**config.mk**
```make
export PLATFORM = ihp-sg13g2
export DESIGN_NAME = ahb_slave_mem_flat
export DESIGN_NICKNAME = d
export VERILOG_FILES = /design/src/rtl/ahb_slave_mem_if.sv /design/src/rtl/ahb_slave_mem.sv /design/src/flat_wrapper.sv
export SDC_FILE = /design/constraint.sdc
export NUM_CORES = 1
export LEC_CHECK = 0
export BUFFER_PORTS_ARGS = -buffer_cell sg13g2_buf_2
export CAP_MARGIN = 10
export CORE_MARGIN = 25
export CORE_UTILIZATION = 27
export DETAILED_ROUTE_END_ITERATION = 8
export GPL_TIMING_DRIVEN = 0
export HOLD_SLACK_MARGIN = 0.1
export SKIP_CTS_REPAIR_TIMING = 1
export SYNTH_ARGS = -nofsm -noshare
export SYNTH_HDL_FRONTEND = slang
export SYNTH_SLANG_ARGS = --single-unit
```
**constraint.sdc**
```tcl
create_clock -name clk -period 1.3 [get_ports clk]
set_input_delay 0.39 -clock clk [delete_from_list [all_inputs] [get_ports clk]]
set_output_delay 0.39 -clock clk [all_outputs]
set_load 0.1 [all_outputs]
```
**src/rtl/ahb_slave_mem_if.sv**
```systemverilog
// AHB-Lite slave-side bus bundle for ahb_slave_mem.
// The master drives the address/data phase signals; the slave returns data and response.
interface ahb_slave_mem_if;
    logic        hsel;
    logic [15:0] haddr;
    logic [1:0]  htrans;
    logic        hwrite;
    logic [31:0] hwdata;
    logic        hready_in;
    logic [31:0] hrdata;
    logic        hreadyout;
    logic [1:0]  hresp;

    modport master (
        output hsel, haddr, htrans, hwrite, hwdata, hready_in,
        input  hrdata, hreadyout, hresp
    );

    modport slave (
        input  hsel, haddr, htrans, hwrite, hwdata, hready_in,
        output hrdata, hreadyout, hresp
    );
endinterface

```
**src/rtl/ahb_slave_mem.sv**
```systemverilog
// AHB-Lite word-addressed memory slave with a fixed number of wait states per OKAY transfer
// and a two-cycle ERROR response for misaligned or out-of-range accesses.
module ahb_slave_mem #(
    parameter int unsigned WAIT_STATES = 2,
    parameter int unsigned MEM_DEPTH   = 16
) (
    input  logic clk,
    input  logic rst,
    ahb_slave_mem_if.slave bus
);

    localparam int unsigned IdxW     = (MEM_DEPTH > 1) ? $clog2(MEM_DEPTH) : 1;
    localparam logic [2:0]  WaitLoad = (WAIT_STATES > 0) ? 3'(WAIT_STATES - 1) : 3'd0;

    typedef enum logic [2:0] {StIdle, StWait, StDone, StErr1, StErr2} state_e;

    state_e          state_q;
    logic [2:0]      cnt_q;
    logic [IdxW-1:0] idx_q;
    logic            write_q;
    logic            hreadyout_q;
    logic [1:0]      hresp_q;
    logic [31:0]     hrdata_q;
    logic [31:0]     mem_q [MEM_DEPTH];

    logic            accept;
    logic            legal;
    logic [IdxW-1:0] new_idx;
    logic [31:0]     fwd_rdata;

    always_comb begin
        accept  = (state_q inside {StIdle, StDone, StErr2}) && bus.hsel && bus.hready_in &&
                  (bus.htrans inside {2'b10, 2'b11});
        legal   = (bus.haddr[1:0] == 2'b00) && (32'(bus.haddr[15:2]) < MEM_DEPTH);
        new_idx = bus.haddr[IdxW+1:2];
        // A zero-wait read pipelined behind a write to the same word sees the data being written.
        if (state_q == StDone && write_q && idx_q == new_idx) begin
            fwd_rdata = bus.hwdata;
        end else begin
            fwd_rdata = mem_q[new_idx];
        end
    end

    always_ff @(posedge clk) begin
        if (rst) begin
            state_q     <= StIdle;
            cnt_q       <= 3'd0;
            idx_q       <= '0;
            write_q     <= 1'b0;
            hreadyout_q <= 1'b1;
            hresp_q     <= 2'b00;
            hrdata_q    <= 32'd0;
            for (int i = 0; i < int'(MEM_DEPTH); i++) begin
                mem_q[i] <= 32'd0;
            end
        end else begin
            if (state_q == StDone && write_q) begin
                mem_q[idx_q] <= bus.hwdata;
            end
            hrdata_q <= 32'd0;
            unique case (state_q)
                StIdle, StDone, StErr2: begin
                    if (accept) begin
                        idx_q   <= new_idx;
                        write_q <= bus.hwrite;
                        if (!legal) begin
                            state_q     <= StErr1;
                            hreadyout_q <= 1'b0;
                            hresp_q     <= 2'b01;
                        end else if (WAIT_STATES > 0) begin
                            state_q     <= StWait;
                            cnt_q       <= WaitLoad;
                            hreadyout_q <= 1'b0;
                            hresp_q     <= 2'b00;
                        end else begin
                            state_q     <= StDone;
                            hreadyout_q <= 1'b1;
                            hresp_q     <= 2'b00;
                            hrdata_q    <= bus.hwrite ? 32'd0 : fwd_rdata;
                        end
                    end else begin
                        state_q     <= StIdle;
                        hreadyout_q <= 1'b1;
                        hresp_q     <= 2'b00;
                    end
                end
                StWait: begin
                    if (cnt_q == 3'd0) begin
                        state_q     <= StDone;
                        hreadyout_q <= 1'b1;
                        hrdata_q    <= write_q ? 32'd0 : mem_q[idx_q];
                    end else begin
                        cnt_q <= cnt_q - 3'd1;
                    end
                end
                StErr1: begin
                    state_q     <= StErr2;
                    hreadyout_q <= 1'b1;
                    hresp_q     <= 2'b01;
                end
                default: begin
                    state_q     <= StIdle;
                    hreadyout_q <= 1'b1;
                    hresp_q     <= 2'b00;
                end
            endcase
        end
    end

    assign bus.hrdata    = hrdata_q;
    assign bus.hreadyout = hreadyout_q;
    assign bus.hresp     = hresp_q;

endmodule

```
**src/flat_wrapper.sv**
```systemverilog
// flat-port wrapper written by rule: the top's interface ports become plain ports
module ahb_slave_mem_flat 
#(
    parameter int unsigned WAIT_STATES = 2,
    parameter int unsigned MEM_DEPTH   = 16
)
  (clk, rst, bus_hsel, bus_haddr, bus_htrans, bus_hwrite, bus_hwdata, bus_hready_in, bus_hrdata, bus_hreadyout, bus_hresp);
  ahb_slave_mem_if bus_i ();
  input  logic clk;
  input  logic rst;
  input wire logic [$bits(bus_i.hsel)-1:0] bus_hsel;
  input wire logic [$bits(bus_i.haddr)-1:0] bus_haddr;
  input wire logic [$bits(bus_i.htrans)-1:0] bus_htrans;
  input wire logic [$bits(bus_i.hwrite)-1:0] bus_hwrite;
  input wire logic [$bits(bus_i.hwdata)-1:0] bus_hwdata;
  input wire logic [$bits(bus_i.hready_in)-1:0] bus_hready_in;
  output wire logic [$bits(bus_i.hrdata)-1:0] bus_hrdata;
  output wire logic [$bits(bus_i.hreadyout)-1:0] bus_hreadyout;
  output wire logic [$bits(bus_i.hresp)-1:0] bus_hresp;
  assign bus_i.hsel = bus_hsel;
  assign bus_i.haddr = bus_haddr;
  assign bus_i.htrans = bus_htrans;
  assign bus_i.hwrite = bus_hwrite;
  assign bus_i.hwdata = bus_hwdata;
  assign bus_i.hready_in = bus_hready_in;
  assign bus_hrdata = bus_i.hrdata;
  assign bus_hreadyout = bus_i.hreadyout;
  assign bus_hresp = bus_i.hresp;
  ahb_slave_mem #(.WAIT_STATES(WAIT_STATES), .MEM_DEPTH(MEM_DEPTH)) u_core (.clk(clk), .rst(rst), .bus(bus_i));
endmodule
```
**ihp-sg13g2_excerpts/config.mk**
```make
# From ihp-sg13g2/config.mk (excerpt)
# The design's config.mk overrides what is set with ?=.
export DONT_USE_CELLS += \
sg13g2_lgcp_1 \
sg13g2_sighold \
sg13g2_slgcp_1 \
sg13g2_dfrbp_2
export MIN_ROUTING_LAYER    ?= Metal2
export MAX_ROUTING_LAYER    ?= Metal5
```
**ihp-sg13g2_excerpts/tech.lef**
```lef
# From ihp-sg13g2/lef/sg13g2_tech.lef (excerpt)
LAYER Metal1
  TYPE ROUTING ;
  DIRECTION HORIZONTAL ;
  PITCH 0.42 ;
  WIDTH 0.16 ;
END Metal1
LAYER Metal2
  TYPE ROUTING ;
  DIRECTION VERTICAL ;
  PITCH 0.48 ;
  WIDTH 0.20 ;
END Metal2
LAYER Metal3
  TYPE ROUTING ;
  DIRECTION HORIZONTAL ;
  PITCH 0.42 ;
  WIDTH 0.20 ;
END Metal3
LAYER Metal4
  TYPE ROUTING ;
  DIRECTION VERTICAL ;
  PITCH 0.48 ;
  WIDTH 0.20 ;
END Metal4
LAYER Metal5
  TYPE ROUTING ;
  DIRECTION HORIZONTAL ;
  PITCH 0.42 ;
  WIDTH 0.20 ;
END Metal5
# From ihp-sg13g2/lef/sg13g2_stdcell.lef (excerpt)
SITE CoreSite
  CLASS CORE ;
  SIZE 0.48 BY 3.78 ;
END CoreSite
```
**ihp-sg13g2_excerpts/setRC.tcl**
```tcl
# From ihp-sg13g2/setRC.tcl (excerpt)
# Resistance in kohm and capacitance in pF, per um of wire. Final timing uses extracted values instead.
set_layer_rc -layer Metal2 -resistance 2.53519E-03 -capacitance 1.69121E-04
set_layer_rc -layer Metal3 -resistance 1.54329E-03 -capacitance 1.82832E-04
set_layer_rc -layer Metal4 -resistance 6.31424E-04 -capacitance 1.66454E-04
set_layer_rc -layer Metal5 -resistance 6.84051E-04 -capacitance 8.57431E-05
set_wire_rc -signal -resistance 2.07259E-03 -capacitance 1.73072E-04
set_wire_rc -clock -resistance 2.48603E-03 -capacitance 1.44812E-04
```
**ihp-sg13g2_excerpts/cells.lib**
```liberty
/* An excerpt, not the whole library; the values are those that the flow read. Cells: for some kinds
   of gate, the type with the most instances after synthesis of the first run. Some cells of the
   worst setup path after synthesis of the first run are included. Some of that path's arcs have
   their delay table, with only the index points near the path's slews and loads. Where several
   tables fit an arc's edges, the slowest sets its delay; tables that set no delay on this path are
   left out. Everything else is left out. */
/* ihp-sg13g2/lib/sg13g2_stdcell_typ_1p20V_25C.lib */
library (sg13g2_stdcell_typ_1p20V_25C) {
  delay_model : table_lookup;
  capacitive_load_unit (1,pf);
  leakage_power_unit : "1pW";
  time_unit : "1ns";
  voltage_unit : "1V";
  nom_temperature : 25;
  nom_voltage : 1.2;
  operating_conditions (sg13g2_stdcell_typ_1p20V_25C) {
    process : 1;
    temperature : 25;
    voltage : 1.2;
  }
  lu_table_template (TIMING_DELAY_7x7ds1) {
    variable_1 : input_net_transition;
    variable_2 : total_output_net_capacitance;
  }
  cell (sg13g2_a21oi_1) {
    area : 9.072;
    cell_leakage_power : 114.477;
    pin (Y) {
      direction : "output";
      function : "!((A1*A2)+B1)";
      max_capacitance : 0.3;
    }
    pin (A1) {
      direction : "input";
      capacitance : 0.00301392;
      rise_capacitance : 0.00298592;
      fall_capacitance : 0.00304192;
    }
    pin (A2) {
      direction : "input";
      capacitance : 0.00304949;
      rise_capacitance : 0.00309582;
      fall_capacitance : 0.00300316;
    }
    pin (B1) {
      direction : "input";
      capacitance : 0.00287829;
      rise_capacitance : 0.0029488;
      fall_capacitance : 0.00280779;
    }
  }
  cell (sg13g2_and2_1) {
    area : 9.072;
    pin (X) {
      direction : "output";
      function : "(A*B)";
      max_capacitance : 0.3;
      timing () {
        related_pin : "B";
        timing_sense : positive_unate;
        timing_type : combinational;
        cell_rise (TIMING_DELAY_7x7ds1) {
          index_1 ("0.0966, 0.174, 0.3294");
          index_2 ("0.001, 0.0234");
          values ( \
            "0.101782, 0.171414", \
            "0.12286, 0.19369", \
            "0.153264, 0.226618" \
          );
        }
      }
    }
    pin (A) {
      direction : "input";
      capacitance : 0.00254256;
      rise_capacitance : 0.00254437;
      fall_capacitance : 0.00254074;
    }
    pin (B) {
      direction : "input";
      capacitance : 0.00253612;
      rise_capacitance : 0.0025895;
      fall_capacitance : 0.00248274;
    }
  }
  cell (sg13g2_buf_1) {
    area : 7.2576;
    cell_leakage_power : 110.317;
    pin (X) {
      direction : "output";
      function : "A";
      max_capacitance : 0.3;
    }
    pin (A) {
      direction : "input";
      capacitance : 0.00226339;
      rise_capacitance : 0.00229273;
      fall_capacitance : 0.00223405;
    }
  }
  cell (sg13g2_buf_8) {
    area : 23.5872;
    pin (X) {
      direction : "output";
      function : "A";
      max_capacitance : 2.4;
      timing () {
        related_pin : "A";
        timing_sense : positive_unate;
        timing_type : combinational;
        cell_rise (TIMING_DELAY_7x7ds1) {
          index_1 ("0.0186, 0.0966");
          index_2 ("0.001, 0.1872");
          values ( \
            "0.0558704, 0.128711", \
            "0.0936785, 0.167695" \
          );
        }
      }
    }
    pin (A) {
      direction : "input";
      capacitance : 0.00856578;
      rise_capacitance : 0.00870885;
      fall_capacitance : 0.00842272;
    }
  }
  cell (sg13g2_dfrbpq_1) {
    area : 48.9888;
    cell_leakage_power : 510.516;
    pin (Q) {
      direction : "output";
      function : "IQ";
      max_capacitance : 0.3;
    }
    pin (CLK) {
      direction : "input";
      capacitance : 0.00276968;
      rise_capacitance : 0.00296935;
      fall_capacitance : 0.00253673;
    }
    pin (D) {
      direction : "input";
      capacitance : 0.00141962;
      rise_capacitance : 0.00140953;
      fall_capacitance : 0.00142972;
    }
    pin (RESET_B) {
      direction : "input";
      capacitance : 0.00508666;
      rise_capacitance : 0.00509659;
      fall_capacitance : 0.00507838;
    }
    ff (IQ,IQN) {
      clear : "RESET_B'";
      clocked_on : "CLK";
      next_state : "D";
    }
  }
  cell (sg13g2_mux2_1) {
    area : 18.144;
    cell_leakage_power : 246.339;
    pin (X) {
      direction : "output";
      function : "(!S*A0)+(S*A1)";
      max_capacitance : 0.3;
      timing () {
        related_pin : "S";
        timing_sense : negative_unate;
        timing_type : combinational;
        when : "(A0 * !A1)";
        cell_fall (TIMING_DELAY_7x7ds1) {
          index_1 ("0.0186, 0.0966, 0.174");
          index_2 ("0.001, 0.0234, 0.039");
          values ( \
            "0.138607, 0.204684, 0.240811", \
            "0.171992, 0.237997, 0.274246", \
            "0.193266, 0.259153, 0.295551" \
          );
        }
      }
    }
    pin (A0) {
      direction : "input";
      capacitance : 0.00278055;
      rise_capacitance : 0.00282301;
      fall_capacitance : 0.00273808;
    }
    pin (A1) {
      direction : "input";
      capacitance : 0.00288461;
      rise_capacitance : 0.0029269;
      fall_capacitance : 0.00284232;
    }
    pin (S) {
      direction : "input";
      capacitance : 0.00505031;
      rise_capacitance : 0.00509659;
      fall_capacitance : 0.00500403;
    }
  }
  cell (sg13g2_nand2b_1) {
    area : 9.072;
    pin (Y) {
      direction : "output";
      function : "!(!A_N*B)";
      max_capacitance : 0.3;
      timing () {
        related_pin : "A_N";
        timing_sense : positive_unate;
        timing_type : combinational;
        cell_fall (TIMING_DELAY_7x7ds1) {
          index_1 ("0.0186, 0.0966, 0.174");
          index_2 ("0.001, 0.0234, 0.039");
          values ( \
            "0.0626503, 0.158686, 0.222765", \
            "0.0948581, 0.191487, 0.25572", \
            "0.11484, 0.211766, 0.276001" \
          );
        }
      }
    }
    pin (A_N) {
      direction : "input";
      capacitance : 0.00224218;
      rise_capacitance : 0.0022721;
      fall_capacitance : 0.00221226;
    }
    pin (B) {
      direction : "input";
      capacitance : 0.00302537;
      rise_capacitance : 0.00314371;
      fall_capacitance : 0.00290704;
    }
  }
  cell (sg13g2_nor2b_1) {
    area : 9.072;
    cell_leakage_power : 130.258;
    pin (Y) {
      direction : "output";
      function : "!(A+!B_N)";
      max_capacitance : 0.3;
    }
    pin (A) {
      direction : "input";
      capacitance : 0.00292348;
      rise_capacitance : 0.00299738;
      fall_capacitance : 0.00284958;
    }
    pin (B_N) {
      direction : "input";
      capacitance : 0.00226593;
      rise_capacitance : 0.00229613;
      fall_capacitance : 0.00223574;
    }
  }
  cell (sg13g2_nor4_2) {
    area : 21.7728;
    pin (Y) {
      direction : "output";
      function : "!(A+B+C+D)";
      max_capacitance : 0.6;
      timing () {
        related_pin : "B";
        timing_sense : negative_unate;
        timing_type : combinational;
        cell_rise (TIMING_DELAY_7x7ds1) {
          index_1 ("0.0186, 0.0966");
          index_2 ("0.001, 0.0468");
          values ( \
            "0.106402, 0.381209", \
            "0.131772, 0.407908" \
          );
        }
      }
    }
    pin (A) {
      direction : "input";
      capacitance : 0.00575888;
      rise_capacitance : 0.00569235;
      fall_capacitance : 0.0058254;
    }
    pin (B) {
      direction : "input";
      capacitance : 0.00571716;
      rise_capacitance : 0.00569981;
      fall_capacitance : 0.0057345;
    }
    pin (C) {
      direction : "input";
      capacitance : 0.00567206;
      rise_capacitance : 0.00570015;
      fall_capacitance : 0.00564397;
    }
    pin (D) {
      direction : "input";
      capacitance : 0.00553397;
      rise_capacitance : 0.00571868;
      fall_capacitance : 0.00534926;
    }
  }
}
```
==> Cells and area after synthesis of the first run, for the excerpt's cell types <==
{ "synth_cells_by_type": {"columns": ["cell_type", "n", "total_area_um2"], "rows": [
  ["dfrbpq_1", 557, 27286.8],
  ["nor2b_1", 547, 4962.4],
  ["mux2_1", 544, 9870.3],
  ["buf_1", 136, 987.0],
  ["a21oi_1", 41, 372.0],
  ["buf_8", 17, 401.0],
  ["nand2b_1", 10, 90.7],
  ["and2_1", 6, 54.4],
  ["nor4_2", 5, 108.9],
  ["other types (20)", 342, 8253.7],
  ["all cells", 2205, 52387.1]
]} }

==> Worst setup path after synthesis of the first run, arc by arc <==
Ideal clock, no wire load.
{ "synth_path_start": {"path_kind": "input port to flip-flop", "port_arrival_ns": 0.3900} }
{ "synth_path_arcs": {"columns": ["cell_type", "pins", "edges", "input_slew_ns", "fanout", "load_cap_pF", "arc_delay_ns", "t_out_ns"], "rows": [
  ["buf_4", "A to X", "fall to fall", 0.0000, 4, 0.0093, 0.0593, 0.4493],
  ["nand2b_1", "A_N to Y", "fall to fall", 0.0218, 1, 0.0036, 0.0749, 0.5242],
  ["buf_4", "A to X", "fall to fall", 0.0367, 5, 0.0260, 0.0885, 0.6127],
  ["nor4_2", "B to Y", "fall to rise", 0.0351, 4, 0.0103, 0.1677, 0.7804],
  ["and2_1", "B to X", "rise to rise", 0.1518, 1, 0.0087, 0.1411, 0.9215],
  ["buf_8", "A to X", "rise to rise", 0.0511, 5, 0.0363, 0.0855, 1.0070],
  ["buf_8", "A to X", "rise to rise", 0.0328, 10, 0.0510, 0.0824, 1.0893],
  ["mux2_1", "S to X", "rise to fall", 0.0391, 1, 0.0014, 0.1486, 1.2380]
]} }
{ "synth_path_end": {"arrival_ns": 1.2380, "t_required_ns": 1.1778, "setup_slack_ns": -0.0602} }

==> reports/qor.yml, run 1 <==
clock_path_buffers: 3
post-route-min-period_ns: 1.47
fp.dieArea_sq_um: 241000
finalNetCount: 3251
gr-total-overflow: 0
hold_class: "in -> reg"
hold_slack_ns: 0.231
drtPass1Iterations: 6
path_cells: "or4_1 -> nor4_2 -> buf_8 -> nand2b_1 -> buf_8 -> buf_16 -> buf_16 -> o21ai_1"
synth_top_area_share_pct: 52.1
path_clk_slew_ns: 0.03
synth_top_area_cell: "dfrbpq_1"
clk_latency_ns: 0.35
cts_tree: "built"
seq_area_frac_synth_pct: 52.1
cp_num_buf_inv: 4
max_freq_ghz: 0.682
fin_area_sq_um: 69100
antenna_found_initial: 1
startpoint_type: "flop"
grt_pass1_wl_um: 181000
violations: "max-fanout violations, negative setup slack"
finalHoldViolCount: 0
dp_cells: 3003
tightest_slew_ns: 0.419
syn_area_sq_um: 52400
synth_cells: 2205
clock_sinks: 557
cts_buffers: 87
avgRoutedWirePerCell_um: 42.3
root_buffer: "buf_16"
worst_slack_ns: -0.166
end_kind: "flop"
pin_count: 90
design.core.area_sq_um: 193000
place_ws_ns: -1.53
max_slew_margin_pct: 83.3
cap_violations: 0
place_congestion: 0.473
path_max_fanout: 6
critical_path_class: "reg -> reg"
first_iter_violations: 1168
hpwl_um: 103000
yosysUniqueCellTypes: 29
syn_area_per_cell_sq_um: 23.8
fanout_violations: 1
critical-path-top-delay-family: "simple AND/OR/NAND/NOR gates"
syn2layout_area_growth_pct: 31.8
power.leakage_nw: 8340
crit_arrival_ns: 1.61
wl_um: 136000
cts_max_level: 4
grt_use_total_pct: 6.91
use_metal3_pct: 12.0
viasPerCell: 6.03
max_stage_delay_ns: 0.22
die_w_um: 490
taps: 0
yosys_register_bits: 557
grt_use_metal2_pct: 15.9
initial_core_util_pct: 27.2
antenna_left: 0
nFillCells: 11600
rows: 116
grt_max_degree: 17
synth_area_leaders: "dfrbpq_1 52%, mux2_1 19%, nor2b_1 9.5%, mux4_1 9.3%, buf_16 3.1%"
die_h_um: 490
finalSetupTns_ns: -29.61
top_usage_layer: "Metal2"
cpMaxStageDelayCell: "o21ai_1"
ys_warn_count: 1
post_dp_cell_area_sq_um: 58500
timing_max_transition_violations_final: 0
layoutNonFillerInstCount: 3206
p_per_area_nw_per_um2: 596
num_vias: 19300
crit_required_ns: 1.45
rsz0062_at_grt: "yes"
status: "complete, but fails checks"
final_util_pct: 35.8
finalSetupViolCount: 523
drive_gt1_share_pct: 15.6
fin_crit_sh_pct: 113
drcViolationCount: 0
final.setup_skew_ns: 0.0177
grt_pass1_vias: 19900
grt_util_metal4_pct: 0.0735
io_buffer_count: 54
finalPower_mw: 41.2
ir_worst_vdd_mv: 12.6
==> cell usage after synthesis, drive strengths merged <==
cell and count:
nand3 33, inv 4, tiehi 1, nor3 5, a22oi 1, or2 2
nor2b 547, mux2 544, a221oi 1, and2 6, nand2b 10, a21oi 41
mux4 128, o21ai 34, nand2 21, buf 250, or4 1, nor2 6
a21o 1, dfrbpq 557, and4 1, tielo 1, nor4 9, and3 1
==> path summary, 6_finish.rpt <==
kind / from / endpoint / slack, ns / cells past startpoint
worst min register to register: u_core.cnt_q[0] / u_core.cnt_q[0] / 0.33 / 1
worst max-delay path: u_core.cnt_q[1] / u_core.bus.hrdata[22] / -0.17 / 8
worst max register to register: u_core.cnt_q[1] / u_core.bus.hrdata[22] / -0.17 / 8
worst min-delay path: bus_haddr[5] / u_core.idx_q[3] / 0.23 / 3
==> worst reg2reg max path, stage by stage (launching register included) <==
cell,delay (ns)
dfrbpq_2,0.20
or4_1,0.20
nor4_2,0.16
buf_8,0.13
nand2b_1,0.09
buf_8,0.11
buf_16,0.08
buf_16,0.08
o21ai_1,0.23
==> flip-flops by register name, summed over array words and instances, names as in the netlist <==
name                  count
u_core.state_q            3
u_core.write_q            1
u_core.idx_q              4
u_core.cnt_q              3
u_core.mem_q            512
u_core.bus.hreadyout      1
u_core.bus.hresp          1
u_core.bus.hrdata        32
==> per-layer routing <==
metal	up-vias	wire length (um)	share of wire, %
Metal3	405	62400	46
Metal1	9657	-	-
Metal2	9262	69200	51
Metal5	-	90	0.066
Metal4	4	3890	2.9
==> area by class of cell <==
| class | count | area, sq um | share of cell area [%] |
|---|---|---|---|
| Buffer | 246 | 4430 | 6.41 |
| Sequential cell | 557 | 27300 | 39.5 |
| Antenna cell | 1 | 5.44 | 0.00788 |
| Inverter | 4 | 21.8 | 0.0315 |
| Timing Repair Buffer | 350 | 7380 | 10.7 |
| Multi-Input combinational cell | 1392 | 21400 | 31.1 |
| Clock buffer | 98 | 4420 | 6.41 |
| Tie cell | 558 | 4050 | 5.86 |
==> cell families (layout without fill, tap and decap cells) <==
| group | Yosys count | count (layout) | share of synthesized area (%) |
|---|---|---|---|
| mux | 672 | 672 | 28.2 |
| simple gates | 642 | 642 | 11.2 |
| flops | 557 | 557 | 52.1 |
| buf+inv | 254 | 698 | 7.18 |
| compound gates | 78 | 78 | 1.37 |
| other cells | 2 | 559 | 0.0277 |
==> placed cells by master (no fill, tap or decap), drive strengths merged, types with 2 or more instances in the layout <==
master	Yosys	layout
a21oi	41	41
and2	6	6
buf	250	694
dfrbpq	557	557
inv	4	4
mux2	544	544
mux4	128	128
nand2	21	21
nand2b	10	10
nand3	33	33
nor2	6	6
nor2b	547	547
nor3	5	5
nor4	9	9
o21ai	34	34
or2	2	2
tiehi	1	557
==> power by group <==
group | internal [mW] | total [mW] | switching, mW
clock network | 10.9 | 16.4 | 5.52
registers | 23.2 | 23.2 | 0.00445
logic | 0.545 | 1.53 | 0.987
total | 34.7 | 41.2 | 6.51
Power figures use the tool's default switching activity.
==> run 2: changes to the inputs <==
Settings changed: ABC_CLOCK_PERIOD_IN_PS from default to 1300, BUFFER_PORTS_ARGS -buffer_cell sg13g2_buf_2 to -buffer_cell sg13g2_buf_4.
==> run 2 against run 1 <==
  * The run still ends with max-fanout violations, negative setup slack unresolved
  * Combinational power about the same
  * Sequential cell count is the same
  * Largest power group unchanged
  * Hold slack worse by 0.013 ns
  * Count of clock-buffer cells in the layout did not move
  * Critical path depth grew 2
  * Cell area decreased by 0.13%
  * Global-route usage about the same
  * First-iteration DRC count fell by 11%
  * Setup slack better by 0.0028 ns
  * Register-to-register slack is essentially flat
==> reports/qor.yml, run 2 (same netlist as run 1, synthesis figures left out) <==
drcViolationCount: 0
timing_max_transition_violations_final: 0
r2r_end: "u_core.mem_q[5][16]"
clk_latency_ns: 0.35
grt_pass1_vias: 19900
design.core.area_sq_um: 193000
worst_slack_ns: -0.164
critPathLaunch: "u_core.idx_q[3]"
grt_use_total_pct: 6.94
r2r_start: "u_core.idx_q[3]"
syn2layout_area_growth_pct: 31.6
wl_um: 135000
layoutNonFillerInstCount: 3195
post-route-min-period_ns: 1.46
final_common_cell: "tiehi"
multi_input_area_sq_um: 21400
largest_reg_flops: 512
drive_gt1_share_pct: 15.4
tightest_slew_ns: 0.359
path_max_fanout: 8
power.leakage_nw: 8340
finalNetCount: 3241
power_frac_seq_pct: 56.3
combPwrFrac_pct: 3.7
critical_path_class: "reg -> reg"
rsz0062_at_grt: "yes"
path_clk_slew_ns: 0.03
violations: "max-fanout violations, negative setup slack"
place_congestion: 0.472
max_freq_ghz: 0.683
initial_core_util_pct: 27.2
antenna_found_initial: 0
io_buffer_count: 54
pin_count: 90
first_iter_violations: 1043
ir_worst_vdd_mv: 10.9
nFillCells: 11600
crit_arrival_ns: 1.68
dp_cells: 3003
grt_max_degree: 17
grt_pass1_wl_um: 181000
p_per_area_nw_per_um2: 598
max_slew_margin_pct: 85.7
diodes: 0
num_vias: 19200
finalHoldViolCount: 0
final.setup_skew_ns: 0.0127
hold_class: "in -> reg"
top_register: "u_core.mem_q"
intPower_mw: 34.7
crit_required_ns: 1.52
antenna_left: 0
p_clk_share_pct: 40.0
taps: 0
status: "complete, but fails checks"
die_w_um: 490
rows: 116
cts_buffers: 87
clock_path_buffers: 3
end_kind: "flop"
root_buffer: "buf_16"
fin_crit_sh_pct: 113
clock_sinks: 557
drtPass1Iterations: 5
fanout_violations: 1
hpwl_um: 103000
endpoint: "u_core.mem_q[5][16]"
cts_max_level: 4
avgRoutedWirePerCell_um: 42.2
gr-total-overflow: 0
reg2reg_depth: 10
cts_tree: "built"
finalPower_mw: 41.3
die_h_um: 490
fp.dieArea_sq_um: 241000
final_cell_mix: "557 x tiehi, 551 x dfrbpq_1, 546 x nor2b_1, 544 x mux2_1, 243 x buf_16"
cap_violations: 0
swShare_pct: 16.0
hp-start: "bus_haddr[4]"
viasPerCell: 6.00
finalSetupViolCount: 521
p_sw_mw: 6.59
startpoint_type: "flop"
r2r_slack_ns: -0.16
seq_area_sq_um: 27300
## run 2: changes by cell type in the layout (fill, tap and decap cells not counted), sizes merged
cell,previous run,this run
antennanp,1,0
buf,694,684
## run 2: critical path, stage by stage, from the launching register on
cell	delay (ns)
dfrbpq_1	0.17
buf_4	0.07
buf_4	0.11
nand2b_2	0.14
nor4_2	0.17
buf_8	0.13
and2_1	0.11
buf_8	0.11
buf_16	0.08
buf_16	0.07
mux2_1	0.17
## run 2: cell type report
type	count	area share (%)
inverter	4	0.0316
tie	558	5.87
sequential	557	39.6
buffer	246	6.36
timing repair buffer	340	10.7
multi-input combinational	1392	31.1
clock buffer	98	6.41
## run 2: how the worst min path moves through the flow
stage               slack, ns              end  depth (start not counted)
floorplan                0.30   u_core.write_q                          2
global placement         0.34   u_core.write_q                          2
detailed placement       0.34   u_core.write_q                          2
CTS                      0.13  u_core.idx_q[2]                          3
global route             0.11  u_core.idx_q[2]                          3
finish                   0.22  u_core.idx_q[2]                          3
## run 2: layer usage
layer	track usage [%]	wire length (um)	up-vias
Metal2	15.9	69100	9100
Metal5	0.0307	185	-
Metal3	11.9	61500	407
Metal1	-	-	9659
Metal4	0.214	3960	11
## run 2: stage by stage
stage	util (%)	instance area [sq um]	setup WS (ns)	hold slack, ns	setup TNS (ns)
2_1_floorplan	-	56700	-0.0159	0.302	-1.66
3_3_place_gp	29.8	57500	-0.441	0.336	-152.51
3_5_place_dp	30.5	58800	-1.52	0.340	-328.72
4_1_cts	32.8	63300	-1.55	0.127	-316.60
5_1_grt	35.8	69000	-0.282	0.113	-76.34
6_report	35.8	69000	-0.164	0.218	-42.56
## run 2: power by group through the flow
stage	Sequential, mW	Clock [mW]	Combinational [mW]
finish	23.2	16.5	1.53
global route	23.2	17.2	1.64
CTS	23.2	16.5	1.39
detailed placement	23.4	0	1.39
global placement	23.4	0	1.24
floorplan	23.4	0	0.815
